$ cat config.mk
export PLATFORM = ihp-sg13g2
export DESIGN_NAME = micro_timer
export DESIGN_NICKNAME = d
export VERILOG_FILES = /design/src/rtl/micro_timer_pkg.sv /design/src/rtl/micro_elapsed.sv /design/src/rtl/micro_timer.sv
export SDC_FILE = /design/constraint.sdc
export NUM_CORES = 1
export LEC_CHECK = 0
export BUFFER_PORTS_ARGS = -buffer_cell sg13g2_buf_2
export CAP_MARGIN = 25
export CORE_ASPECT_RATIO = 1.75
export CORE_UTILIZATION = 55
export DETAILED_ROUTE_END_ITERATION = 16
export PLACE_DENSITY = 0.85
export SYNTH_ARGS = -nofsm -noshare
export SYNTH_HDL_FRONTEND = slang
export SYNTH_SLANG_ARGS = --single-unit
$ cat constraint.sdc
create_clock -name clk -period 6.7 [get_ports clk]
set_input_delay 1.005 -clock clk [delete_from_list [all_inputs] [get_ports clk]]
set_output_delay 1.005 -clock clk [all_outputs]
set_load 0.02 [all_outputs]
$ cat src/rtl/micro_timer_pkg.sv
// Shared constants for the microsecond interval timer: state encodings and
// the start-acceptance rule, kept here so game-flow FSMs can reuse them.
package micro_timer_pkg;

    // Default width of timestamps, durations and elapsed counts.
    localparam int TW_DEFAULT = 32;

    // Interval FSM states. Encodings are fixed so other FSMs can decode them.
    typedef enum logic [1:0] {
        IDLE = 2'd0,
        RUN  = 2'd1,
        DONE = 2'd2
    } timer_state_e;

    // A start request is honoured only when no cancel arrives in the same
    // cycle: cancel always wins.
    function automatic logic start_accepted(input logic start, input logic cancel);
        return start & ~cancel;
    endfunction

endpackage : micro_timer_pkg

$ cat src/rtl/micro_elapsed.sv
// Wrap-safe elapsed-time arithmetic. Modulo-2^TW subtraction of the start
// stamp from the current time gives the right answer across a counter wrap,
// and the comparison against the duration is then plain unsigned.
module micro_elapsed #(
    parameter int TW = 32
) (
    input  logic [TW-1:0] now,
    input  logic [TW-1:0] stamp,
    input  logic [TW-1:0] dur,
    output logic [TW-1:0] elapsed,
    output logic          expired
);

    // Subtract-and-compare; purely combinational, no state.
    always_comb begin
        elapsed = now - stamp;
        expired = (elapsed >= dur);
    end

endmodule : micro_elapsed

$ cat src/rtl/micro_timer.sv
// Microsecond interval timer. Latches a timestamp and duration when a start
// is accepted, tracks elapsed microseconds against a free-running time base,
// and emits a one-cycle done pulse at expiry. Cancel aborts silently; a start
// while running restarts the interval. All outputs come straight from flops.
module micro_timer
    import micro_timer_pkg::*;
#(
    parameter int TW = TW_DEFAULT
) (
    input  logic          clk,
    input  logic          rst,
    input  logic [TW-1:0] timeMicro,
    input  logic          start,
    input  logic          cancel,
    input  logic [TW-1:0] duration,
    output logic          busy,
    output logic          done,
    output logic [TW-1:0] elapsed
);

    timer_state_e  r_state;
    timer_state_e  w_next;
    logic          r_busy;
    logic          r_done;
    logic [TW-1:0] r_stamp;
    logic [TW-1:0] r_dur;
    logic [TW-1:0] r_elapsed;

    logic          w_accept;
    logic          w_load;
    logic          w_track;
    logic [TW-1:0] w_elapsed;
    logic          w_expired;

    assign w_accept = start_accepted(start, cancel);

    micro_elapsed #(
        .TW (TW)
    ) u_elapsed (
        .now     (timeMicro),
        .stamp   (r_stamp),
        .dur     (r_dur),
        .elapsed (w_elapsed),
        .expired (w_expired)
    );

    // Next-state and datapath control decode.
    always_comb begin
        // NOTE: every output of this block is given a default first so no
        // path through the case leaves a signal unassigned and infers a latch.
        w_next  = r_state;
        w_load  = 1'b0;
        w_track = 1'b0;
        unique case (r_state)
            IDLE: begin
                if (w_accept) begin
                    w_next = RUN;
                    w_load = 1'b1;
                end
            end
            RUN: begin
                if (cancel) begin
                    // Abort: elapsed stays frozen, no done pulse follows.
                    w_next = IDLE;
                end else if (start) begin
                    // Restart: re-latch and keep running.
                    w_load = 1'b1;
                end else begin
                    w_track = 1'b1;
                    if (w_expired) begin
                        w_next = DONE;
                    end
                end
            end
            DONE: begin
                // The done pulse is already on the output this cycle; a start
                // here is taken exactly as from IDLE.
                if (w_accept) begin
                    w_next = RUN;
                    w_load = 1'b1;
                end else begin
                    w_next = IDLE;
                end
            end
            default: begin
                w_next = IDLE;
            end
        endcase
    end

    // State register with status flags registered from the next state.
    always_ff @(posedge clk) begin
        // NOTE: sequential state uses non-blocking assignments so every flop
        // samples pre-edge values regardless of statement order.
        if (!rst) begin
            r_state <= IDLE;
            r_busy  <= 1'b0;
            r_done  <= 1'b0;
        end else begin
            r_state <= w_next;
            r_busy  <= (w_next == RUN);
            r_done  <= (w_next == DONE);
        end
    end

    // Interval datapath: stamp, duration and elapsed registers.
    always_ff @(posedge clk) begin
        if (!rst) begin
            r_stamp   <= '0;
            r_dur     <= '0;
            r_elapsed <= '0;
        end else if (w_load) begin
            r_stamp   <= timeMicro;
            r_dur     <= duration;
            r_elapsed <= '0;
        end else if (w_track) begin
            r_elapsed <= w_elapsed;
        end
    end

    assign busy    = r_busy;
    assign done    = r_done;
    assign elapsed = r_elapsed;

endmodule : micro_timer

== After elaboration in Yosys (flattened, before gate mapping) ==
Index checks and enable logic that the tools add are counted.

* Register bits: 100
* Bits in latches: 0
* Memory bits (writable): 0
* Memory bits (read-only): 0
* Output and inout port bits: 34
* Memories kept: 0

* Add/subtract/negate cells: 1
* $mul: 0
* Div/mod/pow operators: 0
* Magnitude comparators: 1
* Equality and inequality tests: 4
* Shift-type cells: 0
* Multiplexer cells: 13
* Bitwise gates (word level): 3
* Reduce and logical (&&, ||, !) cells: 3

{| class="wikitable"
|+ Operators with widths
! operator !! number
|-
| >= comparator 32 bit || 1
|-
| subtractor 32 bit || 1
|-
| 2-to-1 mux 2 bit || 4
|-
| 2-to-1 mux 1 bit || 7
|-
| case mux 2 bit (3 select lines) || 1
|-
| equality test 2 x 1 -> 1 bit (second input constant) || 2
|-
| equality test 2 bit (second input constant) || 2
|-
| OR reduction 2 bit || 2
|-
| zero test 2 bit || 1
|-
| NOT 1 bit || 2
|-
| case mux 1 bit (2 select lines) || 1
|-
| bitwise AND 1 bit || 1
|}

== Longest topological paths before layout ==
Gate-level depths: netlist of the first run.

* Depth in word-level cells: 7
* Gate-level depth with buffers: 20
* Gate-level depth less buffers: 16

== Hierarchy ==
From an unflattened synthesis of the first run, not the netlist that was laid out.

* Cells, all modules: 1015
* Area total of the unflattened synthesis: 13712.7 um2

{| class="wikitable"
|+ Modules (own cells, without submodules)
! module !! times used !! cells an instance !! area each (um2) !! seq. area each (um2)
|-
| micro_timer || 1 || 455 || 8306.3 || 4800.9
|-
| micro_elapsed || 1 || 560 || 5406.3 || 0.0
|}

== Least setup slack after synthesis of the first run ==
No wires, ideal clock.

* Path type: input port to flip-flop
* Start: input timeMicro[1]
* End: register r_state[1]
* Setup time: 0.120 ns
* Arrival: 3.213 ns
* Data required time: 6.580 ns
* Slack: 3.367 ns
* Stages: 19
* Buffers on the path: 3
* Path through: nor2b_1 -> o21ai_1 -> a221oi_1 -> buf_4 -> a21o_1 -> buf_4 -> a21oi_2 -> o21ai_1 -> and2_1 -> buf_4 -> a221oi_1 -> a21oi_2 -> o21ai_1 -> xnor2_1 -> nor2_1 -> a221oi_1 -> nand4_1 -> nand4_1 -> and4_1

* Longest elaborated chain between the ends: 6

{| class="wikitable"
|+ RTL lines
! element !! RTL line !! source
|-
| start, declared || micro_timer.sv:12 || <nowiki>input logic [TW-1:0] timeMicro,</nowiki>
|-
| subtractor 32 bit || micro_elapsed.sv:16 || <nowiki>elapsed = now - stamp;</nowiki>
|-
| >= comparator 32 bit || micro_elapsed.sv:17 || <nowiki>expired = (elapsed >= dur);</nowiki>
|-
| 2-to-1 mux 2 bit || micro_timer.sv:70 || <nowiki>if (w_expired) begin</nowiki>
|-
| 2-to-1 mux 2 bit || micro_timer.sv:65 || <nowiki>end else if (start) begin</nowiki>
|-
| 2-to-1 mux 2 bit || micro_timer.sv:62 || <nowiki>if (cancel) begin</nowiki>
|-
| case mux 2 bit (3 select lines) || micro_timer.sv:54 || <nowiki>unique case (r_state)</nowiki>
|-
| end signal, assigned || micro_timer.sv:100 || <nowiki>r_state <= w_next;</nowiki>
|-
| end, declared || micro_timer.sv:21 || <nowiki>timer_state_e r_state;</nowiki>
|}

Every way passes these cells.
A chain may end at the register's enable or synchronous reset.

== Final worst setup path of the first run ==
Ends and elaborated chain as after synthesis.

==> flow_metrics.py, run 1 <==
metrics = {
    "placed_design": {
        "pre_cts_ws_ps": 2647,
        "dp_hpwl_mm": 22.78,
        "portBuffers": 101,
        "place_congestion": 0.5147,
        "place_area_um2": 14630,
    },
    "worst_setup_path": {
        "path_class": "input port to flip-flop",
        "crit_fanout": 7,
        "worst_ep_arrival_time_ps": 4000,
        "worst_setup_path_end_kind": "flip-flop",
        "slowest_stage": "a221oi_1",
        "crit_path_cell_trace": "buf_2 > nor2b_1 > o21ai_1 > a221oi_1 > a21oi_2 > o21ai_1 > a21o_1 > a22oi_1 > xor2_1 > a221oi_1 > nand4_1 > and3_1 > nor4_1 > a221oi_1 > nand4_1 > nand4_1 > and4_1",
        "worstSetupStartpointType": "input port",
        "cp.required_ps": 6880,
        "slowest_delay_ps": 460,
    },
    "finish": {
        "area_growth_pct": 17.52,
        "final_nets": 1218,
        "final_util_pct": 66.42,
        "antennaDiodeCount": 0,
        "multi_input_area_um2": 7689,
        "design_area_um2": 15460,
        "register_area_um2": 4801,
        "num-fill-cells": 1242,
        "layout-drive-gt1-share_pct": 10.84,
    },
    "power": {
        "p_per_area_nw_per_um2": 103.1,
        "p_int_mw": 1.272,
        "sequentialPowerShare_pct": 52.1,
        "power.leakage_nw": 562.1,
        "p_comb_share_pct": 13.5,
        "vdd_drop_max_v": 0.006536,
        "pwr-share-clk_pct": 34.4,
        "switching_share_pct": 20.18,
        "switchingPower_uw": 321.7,
    },
    "die": {
        "die-area_um2": 36390,
        "core_um2": 23270,
        "io_pins": 102,
        "die_w_um": 151.9,
        "tap_cells": 0,
        "start_util_pct": 56.52,
        "die_h_um": 239.6,
        "num_rows": 53,
    },
    "synth": {
        "synth_compound_area_share_pct": 14.95,
        "synth_xor_area_share_pct": 4.194,
        "synth.most_common_cell": "nor2_1",
        "ys.warnings.count": 1,
        "synth_mux_area_share_pct": 8.139,
        "ys_seq_elements": 98,
        "yosysTopAreaCellShare_pct": 36.50,
        "synth_comb_area_leader": "simple AND/OR/NAND/NOR gates",
        "synthesis.area_um2": 13150,
        "synth_flop_cell": "dfrbpq_1",
        "synth_commonest_cells": "nor2_1, dfrbpq_1, a21oi_1, and2_1, nand2_1",
        "yosys.area_share.simple_pct": 31.18,
        "netlist_instances": 948,
        "seq_area_frac_synth_pct": 36.50,
        "yosys-top-cells-area": "dfrbpq_1, mux2_1, nor2_1, a21oi_1, and2_1",
        "yosysUniqueCellTypes": 33,
        "postSynthAreaPerCell_um2": 13.87,
        "yosys.area.top_type": "dfrbpq_1",
    },
    "timing": {
        "min_period_ps": 3814,
        "tightestPinTransition_ps": 588.5,
        "rsz0062_at_grt": "no",
        "maxSlewHeadroom_pct": 76.53,
        "worst_slack_ps": 2886,
        "fin_crit_sh_pct": 56.92,
        "final.setup.tns_ps": 0,
        "finalMaxSlewViolations": 0,
        "setup_viol": 0,
        "drv_fanout": 1,
        "holdWs_ps": 303.5,
        "finalHoldViolCount": 0,
        "fin_skew_ps": 9.927,
        "max_freq_ghz": 0.2622,
    },
    "route": {
        "vias_per_cell": 6.124,
        "drc": 0,
        "drt_first_pass_iters": 5,
        "ant_nets": 0,
        "wl_per_cell_um": 23.75,
        "drt-initial-drc-count": 636,
        "via_count": 7116,
        "routed_wl_mm": 27.60,
    },
    "clock_network": {
        "postCtsSetupRepairBufs": 0,
        "clkSlewWorstSetupHoldPaths_ps": 30,
        "clock_latency_ps": 300,
        "cts.path.max_buffers": 2,
        "cts-hold-fix-buffers": 0,
        "cts_tree": "done",
        "cts-root-buf": "buf_8",
        "numCtsBuffers": 17,
        "numClockSinks": 98,
        "postCtsResizedCells": 0,
        "htreeDepth": 4,
    },
    "grt": {
        "groute.usage.overall_pct": 10.35,
        "grt_pass1_vias": 6765,
        "overflow": 0,
        "antenna_found_initial": 0,
        "grt_max_degree": 17,
        "grt_pass1_wl_mm": 43.71,
    },
    "worst_hold_path": {
        "hp-class": "flip-flop to flip-flop",
    },
    "run_status": {
        "violations": "fanout limit",
        "outcome": "complete, but fails checks",
    },
    "job": {
        "drv_cap": 0,
    },
}
## power groups by stage
stage          combinational [mW]  clock (mW)  sequential, mW
4_1_cts                     0.212       0.558           0.830
3_3_place_gp                0.206           0           0.837
5_1_grt                     0.238       0.581           0.832
3_5_place_dp                0.210           0           0.838
6_report                    0.215       0.549           0.830
2_1_floorplan               0.161           0           0.832
## cell usage in the layout (no fill, tap or decap), types with 10 or more instances in the layout
cell	n
nand4_1	23
buf_1	43
inv_1	51
a22oi_1	13
nor4_1	14
mux2_1	59
dfrbpq_1	98
nand3_1	32
and2_1	70
a21o_1	24
nand2_1	65
tiehi	98
nor2_1	108
o21ai_1	55
xnor2_1	25
or2_1	10
buf_16	16
nand2b_1	42
buf_2	101
nor3_1	25
xor2_1	13
a21oi_1	79
a221oi_1	17
nor2b_1	50
## metal layers
metal,up-vias,track usage (%),routed length [um]
Metal1,3649,-,-
Metal2,3124,30.11,15400
Metal3,337,12.90,9937
Metal4,6,0.6222,2193
Metal5,-,0,76
## area by class of cell
cell class | instances | share of cell area [%]
clock buffers | 17 | 4.848
clock inverters | 14 | 0.4930
inverters | 37 | 1.303
multi-input cells | 754 | 49.75
flip-flops and latches | 98 | 31.06
tie cells | 98 | 4.601
repair buffers | 144 | 7.947
## worst max-delay path, delay by kind of cell
| kind | cells | cell delay, ps |
|---|---|---|
| and+or+nand+nor | 7 | 900 |
| buffers and inverters | 1 | 70 |
| xor gates and xnor gates | 1 | 180 |
| AOI/OAI and AO/OA | 8 | 1840 |
## kinds of logic (layout without fill, tap and decap cells)
group	after synthesis	in the layout
xor+xnor	38	38
buf+inv	95	212
compound gates	192	192
mux	59	59
simple gates	465	465
other cells	1	98
flops	98	98
## final timing paths
check               startpoint         end  slack [ps]  cells past startpoint
setup / recovery  timeMicro[1]  r_state[1]        2890                     17
hold / removal      elapsed[0]  elapsed[0]         300                      2
setup reg to reg    r_stamp[1]  r_state[1]        3400                     16
hold reg to reg     elapsed[0]  elapsed[0]         300                      2
## registers in the layout, indices dropped and copies added (netlist names)
signal	flops
r_stamp	32
elapsed	32
r_state	2
r_dur	32
## through the flow
step / total power, mW / cells
2_1_floorplan: 0.9923 / 1045
3_3_place_gp: 1.043 / 1131
3_5_place_dp: 1.048 / 1131
4_1_cts: 1.600 / 1162
5_1_grt: 1.651 / 1162
6_report: 1.594 / 1162
Note: power is estimated with default switching activity, not from simulation.
==> run 2, diff against run 1 <==
--- a/config.mk
+++ b/config.mk
@@ -5,12 +5,13 @@
 export SDC_FILE = /design/constraint.sdc
 export NUM_CORES = 1
 export LEC_CHECK = 0
+export ABC_AREA = 1
 export BUFFER_PORTS_ARGS = -buffer_cell sg13g2_buf_2
 export CAP_MARGIN = 25
 export CORE_ASPECT_RATIO = 1.75
-export CORE_UTILIZATION = 55
+export CORE_UTILIZATION = 52
 export DETAILED_ROUTE_END_ITERATION = 16
-export PLACE_DENSITY = 0.85
+export PLACE_DENSITY = 0.86
 export SYNTH_ARGS = -nofsm -noshare
 export SYNTH_HDL_FRONTEND = slang
 export SYNTH_SLANG_ARGS = --single-unit
==> constraint.sdc (replaced) <==
create_clock -name clk -period 3.3 [get_ports clk]
set_input_delay 0.495 -clock clk [delete_from_list [all_inputs] [get_ports clk]]
set_output_delay 0.495 -clock clk [all_outputs]
set_load 0.02 [all_outputs]
==> run 2 against run 1 <==
  * The flow still finishes with violations (fanout limit)
  * Sequential share of layout area up 4.6 points
  * Sequential cell count unchanged
  * Clock-buffer cell count is the same
  * Total power increased by 100%
  * Critical path type unchanged
  * Routed wire length is 24% lower
  * Largest power group unchanged
  * Critical endpoint is now r_state[0]
  * Final area decreased by 13%
  * Area after synthesis is 17% lower
  * Sequential power up 100%
==> flow_metrics.py, run 2 <==
metrics = {
    "run_status": {
        "outcome": "complete, but fails checks",
        "violations": "fanout limit",
    },
    "synth": {
        "synth_xor_area_share_pct": 3.201,
        "synthesis.area_um2": 10880,
        "yosys.area_share.simple_pct": 23.26,
        "postSynthAreaPerCell_um2": 12.86,
        "synth_flop_cell": "dfrbpq_1",
        "yosys-top-cells-area": "dfrbpq_1, a21oi_1, o21ai_1, nand2_1, inv_1",
        "synth_commonest_cells": "inv_1, a21oi_1, nand2_1, o21ai_1, dfrbpq_1",
        "yosys.area.top_type": "dfrbpq_1",
        "synth_compound_area_share_pct": 20.41,
        "seq_area_frac_synth_pct": 44.12,
        "synth_comb_area_leader": "simple AND/OR/NAND/NOR gates",
        "ys.warnings.count": 1,
        "yosysUniqueCellTypes": 26,
        "ys_seq_elements": 98,
        "synth.most_common_cell": "inv_1",
        "synth_mux_area_share_pct": 0,
        "yosysTopAreaCellShare_pct": 44.12,
        "netlist_instances": 846,
    },
    "timing": {
        "max_freq_ghz": 0.3321,
        "holdWs_ps": 298.2,
        "finalHoldViolCount": 0,
        "maxSlewHeadroom_pct": 91.20,
        "fin_skew_ps": 8.232,
        "drv_fanout": 1,
        "tightestPinTransition_ps": 220.6,
        "worst_slack_ps": 289.1,
        "min_period_ps": 3011,
        "final.setup.tns_ps": 0,
        "fin_crit_sh_pct": 91.24,
        "setup_viol": 0,
        "finalMaxSlewViolations": 0,
    },
    "route": {
        "wl_metal4_um": 696,
        "drc": 0,
        "ant_nets": 0,
        "via_count": 5725,
        "metal3_wirelength_mm": 8.084,
        "drt-initial-drc-count": 359,
        "vias_per_cell": 5.247,
        "wl_metal2_mm": 12.07,
        "wl_per_cell_um": 19.11,
        "drt_first_pass_iters": 4,
        "routed_wl_mm": 20.85,
    },
    "placed_design": {
        "dp_hpwl_mm": 17.03,
        "pre_cts_ws_ps": 19.60,
        "place_area_um2": 12600,
        "place_congestion": 0.5222,
        "dp.cells": 1057,
        "portBuffers": 101,
    },
    "clock_network": {
        "cts-hold-fix-buffers": 0,
        "numCtsBuffers": 17,
        "numClockSinks": 98,
        "cts_tree": "done",
        "clock_latency_ps": 300,
        "htreeDepth": 4,
        "clkSlewWorstSetupHoldPaths_ps": 30,
        "cts-root-buf": "buf_8",
        "cts.path.max_buffers": 2,
    },
    "power": {
        "power.leakage_nw": 510.3,
        "vdd_drop_max_v": 0.004726,
        "finalPower_mw": 3.222,
        "p_per_area_nw_per_um2": 239.7,
    },
    "worst_setup_path": {
        "worst_ep_arrival_time_ps": 3190,
        "worst_setup_path_end_kind": "flip-flop",
        "path_class": "input port to flip-flop",
        "worstSetupStartpointType": "input port",
        "cp.required_ps": 3470,
        "slowest_delay_ps": 180,
        "cp_common_cell": "nand2_2",
        "crit_fanout": 4,
        "slowest_stage": "nand4_1",
    },
    "finish": {
        "num-fill-cells": 1121,
        "area_growth_pct": 23.54,
        "final_nets": 1147,
        "antennaDiodeCount": 0,
        "layout-drive-gt1-share_pct": 14.12,
        "final_cell_mix": "inv_1, a21oi_1, nand2_1",
        "fin_cells": 1091,
        "final_common_cell": "inv_1",
        "design_area_um2": 13440,
        "final_util_pct": 65.29,
    },
    "die": {
        "start_util_pct": 52.85,
        "die_w_um": 144.4,
        "io_pins": 102,
        "num_rows": 50,
        "tap_cells": 0,
        "die_h_um": 226.4,
        "core_um2": 20590,
        "die-area_um2": 32680,
    },
    "grt": {
        "overflow": 0,
        "grt_pass1_vias": 5570,
        "groute.usage.overall_pct": 8.944,
        "antenna_found_initial": 0,
        "grt_pass1_wl_mm": 33.90,
        "grt_max_degree": 17,
    },
    "worst_hold_path": {
        "hp-class": "flip-flop to flip-flop",
    },
    "job": {
        "drv_cap": 0,
    },
}
run 2: kinds of logic after synthesis:
group                  after synthesis
other                                1
AO/OA/AOI/OAI                      242
flip-flops                          98
buffers and inverters              167
XOR/XNOR                            24
AND/OR/NAND/NOR                    314
run 2: power breakdown:
part	internal, mW	total [mW]	switching, mW
combinational	0.153	0.413	0.260
sequential	1.68	1.70	0.0233
clock	0.738	1.11	0.371
total	2.57	3.22	0.654
run 2: repair_timing:
| item | in CTS | in global routing |
|---|---|---|
| gates resized for setup | 0 | 0 |
| endpoints found under the setup margin | 0 | 1 |
| setup buffers | 0 | 3 |
run 2: metal layers:
layer / track usage, % / share of wire [%]
Metal5: 0 / 0
Metal4: 0.09898 / 3.3
Metal3: 12.39 / 39
Metal2: 24.94 / 58
run 2: final cells by class:
type	count	area [um2]	area share (%)
inverter	135	742.1	5.520
timing repair buffer	149	1265	9.406
tie	98	711.2	5.290
multi-input combinational	580	5100	37.94
clock inverter	14	76.20	0.5668
clock buffer	17	749.3	5.574
sequential	98	4801	35.71
run 2: critical path, delay by kind of cell:
family | cells | cell delay (ps)
compound gates | 3 | 200
xor+xnor | 1 | 130
buf+inv | 1 | 80
simple gates | 31 | 2280
run 2: worst paths after layout:
kind,startpoint,endpoint,cells after the start,slack (ps)
min reg2reg,r_stamp[10],r_stamp[10],2,300
min,r_stamp[10],r_stamp[10],2,300
max,timeMicro[0],r_state[0],36,290
max reg2reg,r_stamp[0],r_state[0],36,330
==> run 3, diff against run 2 <==
--- a/config.mk
+++ b/config.mk
@@ -8,10 +8,12 @@
 export ABC_AREA = 1
 export BUFFER_PORTS_ARGS = -buffer_cell sg13g2_buf_2
 export CAP_MARGIN = 25
-export CORE_ASPECT_RATIO = 1.75
+export CORE_ASPECT_RATIO = 0.9
 export CORE_UTILIZATION = 52
 export DETAILED_ROUTE_END_ITERATION = 16
+export GPL_TIMING_DRIVEN = 0
 export PLACE_DENSITY = 0.86
 export SYNTH_ARGS = -nofsm -noshare
 export SYNTH_HDL_FRONTEND = slang
 export SYNTH_SLANG_ARGS = --single-unit
+export TNS_END_PERCENT = 50
==> run 3 against run 2 <==
  * The run still ends with fanout limit unresolved
  * Sequential share of layout area fell by 0.77 points
  * Global-route usage rose by 0.74 points
  * Clock skew fell by 2.4 ps
  * Maximum frequency fell by 3.4%
  * Die area fell by 1.2%
  * Sequential power barely moved
  * Final area rose by 2.3%
  * Critical path type unchanged
  * Largest power group unchanged
==> flow_metrics.py, run 3 (same netlist as run 2, synthesis figures left out) <==
metrics = {
    "timing": {
        "fin_crit_sh_pct": 94.44,
        "min_period_ps": 3117,
        "maxSlewHeadroom_pct": 90.83,
        "worst_slack_ps": 183.4,
        "finalHoldViolCount": 0,
        "max_freq_ghz": 0.3209,
        "drv_fanout": 1,
        "finalMaxSlewViolations": 0,
        "tightestPinTransition_ps": 229.9,
        "fin_skew_ps": 5.811,
        "setup_viol": 0,
    },
    "route": {
        "drt-initial-drc-count": 366,
        "wl_per_cell_um": 20.84,
        "vias_per_cell": 5.289,
        "ant_nets": 0,
        "drc": 0,
        "routed_wl_mm": 23.40,
        "drt_first_pass_iters": 5,
        "via_count": 5939,
    },
    "worst_setup_path": {
        "worstSetupStartpointType": "input port",
        "slowest_stage": "nand4_1",
        "crit_fanout": 4,
        "reg2reg_depth": 35,
        "worst_setup_path_end_kind": "flip-flop",
        "worst_ep_arrival_time_ps": 3290,
        "ff2ff_setup_slack_ps": 220,
        "slowest_delay_ps": 170,
        "path_class": "input port to flip-flop",
        "cp.required_ps": 3480,
        "cp_common_cell": "nand2_2",
    },
    "finish": {
        "design_area_um2": 13750,
        "final_common_cell": "inv_1",
        "antennaDiodeCount": 0,
        "fin_cells": 1123,
        "layout-drive-gt1-share_pct": 14.78,
        "final_nets": 1179,
        "final_util_pct": 68.31,
        "final_cell_mix": "inv_1, a21oi_1, nand2_1",
        "area_growth_pct": 26.36,
    },
    "power": {
        "vdd_drop_max_v": 0.003848,
        "p_per_area_nw_per_um2": 237.0,
        "finalPower_mw": 3.258,
        "power.leakage_nw": 473.9,
    },
    "clock_network": {
        "numClockSinks": 98,
        "cts-root-buf": "buf_8",
        "cts_tree": "done",
        "cts.path.max_buffers": 2,
        "clkSlewWorstSetupHoldPaths_ps": 30,
        "numCtsBuffers": 17,
        "cts-hold-fix-buffers": 0,
        "clock_latency_ps": 290,
        "htreeDepth": 4,
    },
    "placed_design": {
        "place_area_um2": 12720,
        "pre_cts_ws_ps": -78.66,
        "place_congestion": 0.4979,
        "dp.cells": 1074,
        "portBuffers": 100,
        "dp_hpwl_mm": 18.84,
    },
    "die": {
        "tap_cells": 0,
        "start_util_pct": 54.06,
        "die-area_um2": 32290,
        "core_um2": 20130,
        "die_h_um": 172.2,
        "num_rows": 35,
        "die_w_um": 187.5,
        "io_pins": 102,
    },
    "grt": {
        "overflow": 0,
        "grt_max_degree": 17,
        "grt_pass1_wl_mm": 36.11,
        "antenna_found_initial": 0,
        "groute.usage.overall_pct": 9.685,
        "grt_pass1_vias": 5818,
    },
    "worst_hold_path": {
        "hp-class": "flip-flop to flip-flop",
        "hold_path_depth": 2,
    },
    "run_status": {
        "outcome": "complete, but fails checks",
        "violations": "fanout limit",
    },
    "job": {
        "drv_cap": 0,
    },
}
-- run 3: cell count changes in the layout (fill, tap and decap cells not counted), moves of 3 or more --
cell | before | now
nand2_2 | 29 | 39
buf_2 | 101 | 98
buf_1 | 48 | 81
nand2_1 | 122 | 112
-- run 3: routing by layer --
metal | vias up | wire [um] | GRT usage (%)
Metal5 | - | 3 | 0
Metal2 | 2558 | 12410 | 25.14
Metal3 | 163 | 9998 | 14.89
Metal4 | 2 | 991 | 0.1003
Metal1 | 3216 | - | -
-- run 3: layout make-up --
class / instances / area [um2]
buffer: 32 / 232.2
clock buffer: 17 / 749.3
clock inverter: 14 / 76.20
fill: 1038 / 6379
inverter: 135 / 745.7
multi-input combinational: 580 / 5140
sequential: 98 / 4805
tie: 98 / 711.2
timing repair buffer: 149 / 1292
-- run 3: what timing repair did --
action	CTS	global route
setup endpoints to repair	0	2
gates resized for setup	0	18
setup buffers	0	18
-- run 3: report_power, final --
| group | internal, mW | switching (mW) | total [mW] |
|---|---|---|---|
| clock network | 0.738 | 0.372 | 1.11 |
| registers | 1.68 | 0.0219 | 1.70 |
| logic | 0.166 | 0.283 | 0.450 |
| total | 2.58 | 0.677 | 3.26 |
-- run 3: critical path: cells and delay by family --
| kind | cells | cell delay [ps] |
|---|---|---|
| compound gates | 2 | 160 |
| xor+xnor | 1 | 170 |
| buf+inv | 1 | 70 |
| simple gates | 29 | 2390 |
-- run 3: per-stage QoR --
| step | hold slack, ps | setup TNS, ps |
|---|---|---|
| 3_5_place_dp | 288.7 | -94.66 |
| 3_3_place_gp | 278.4 | 0 |
| 2_1_floorplan | 265.9 | 0 |
| 4_1_cts | 297.7 | 0 |
| 5_1_grt | 316.5 | -91.60 |
| 6_report | 299.6 | 0 |
-- run 3: final timing paths --
| check | from | to |
|---|---|---|
| max | timeMicro[3] | r_state[0] |
| min | r_stamp[15] | r_stamp[15] |
| max reg2reg | r_stamp[1] | r_state[0] |
| min reg2reg | r_stamp[15] | r_stamp[15] |
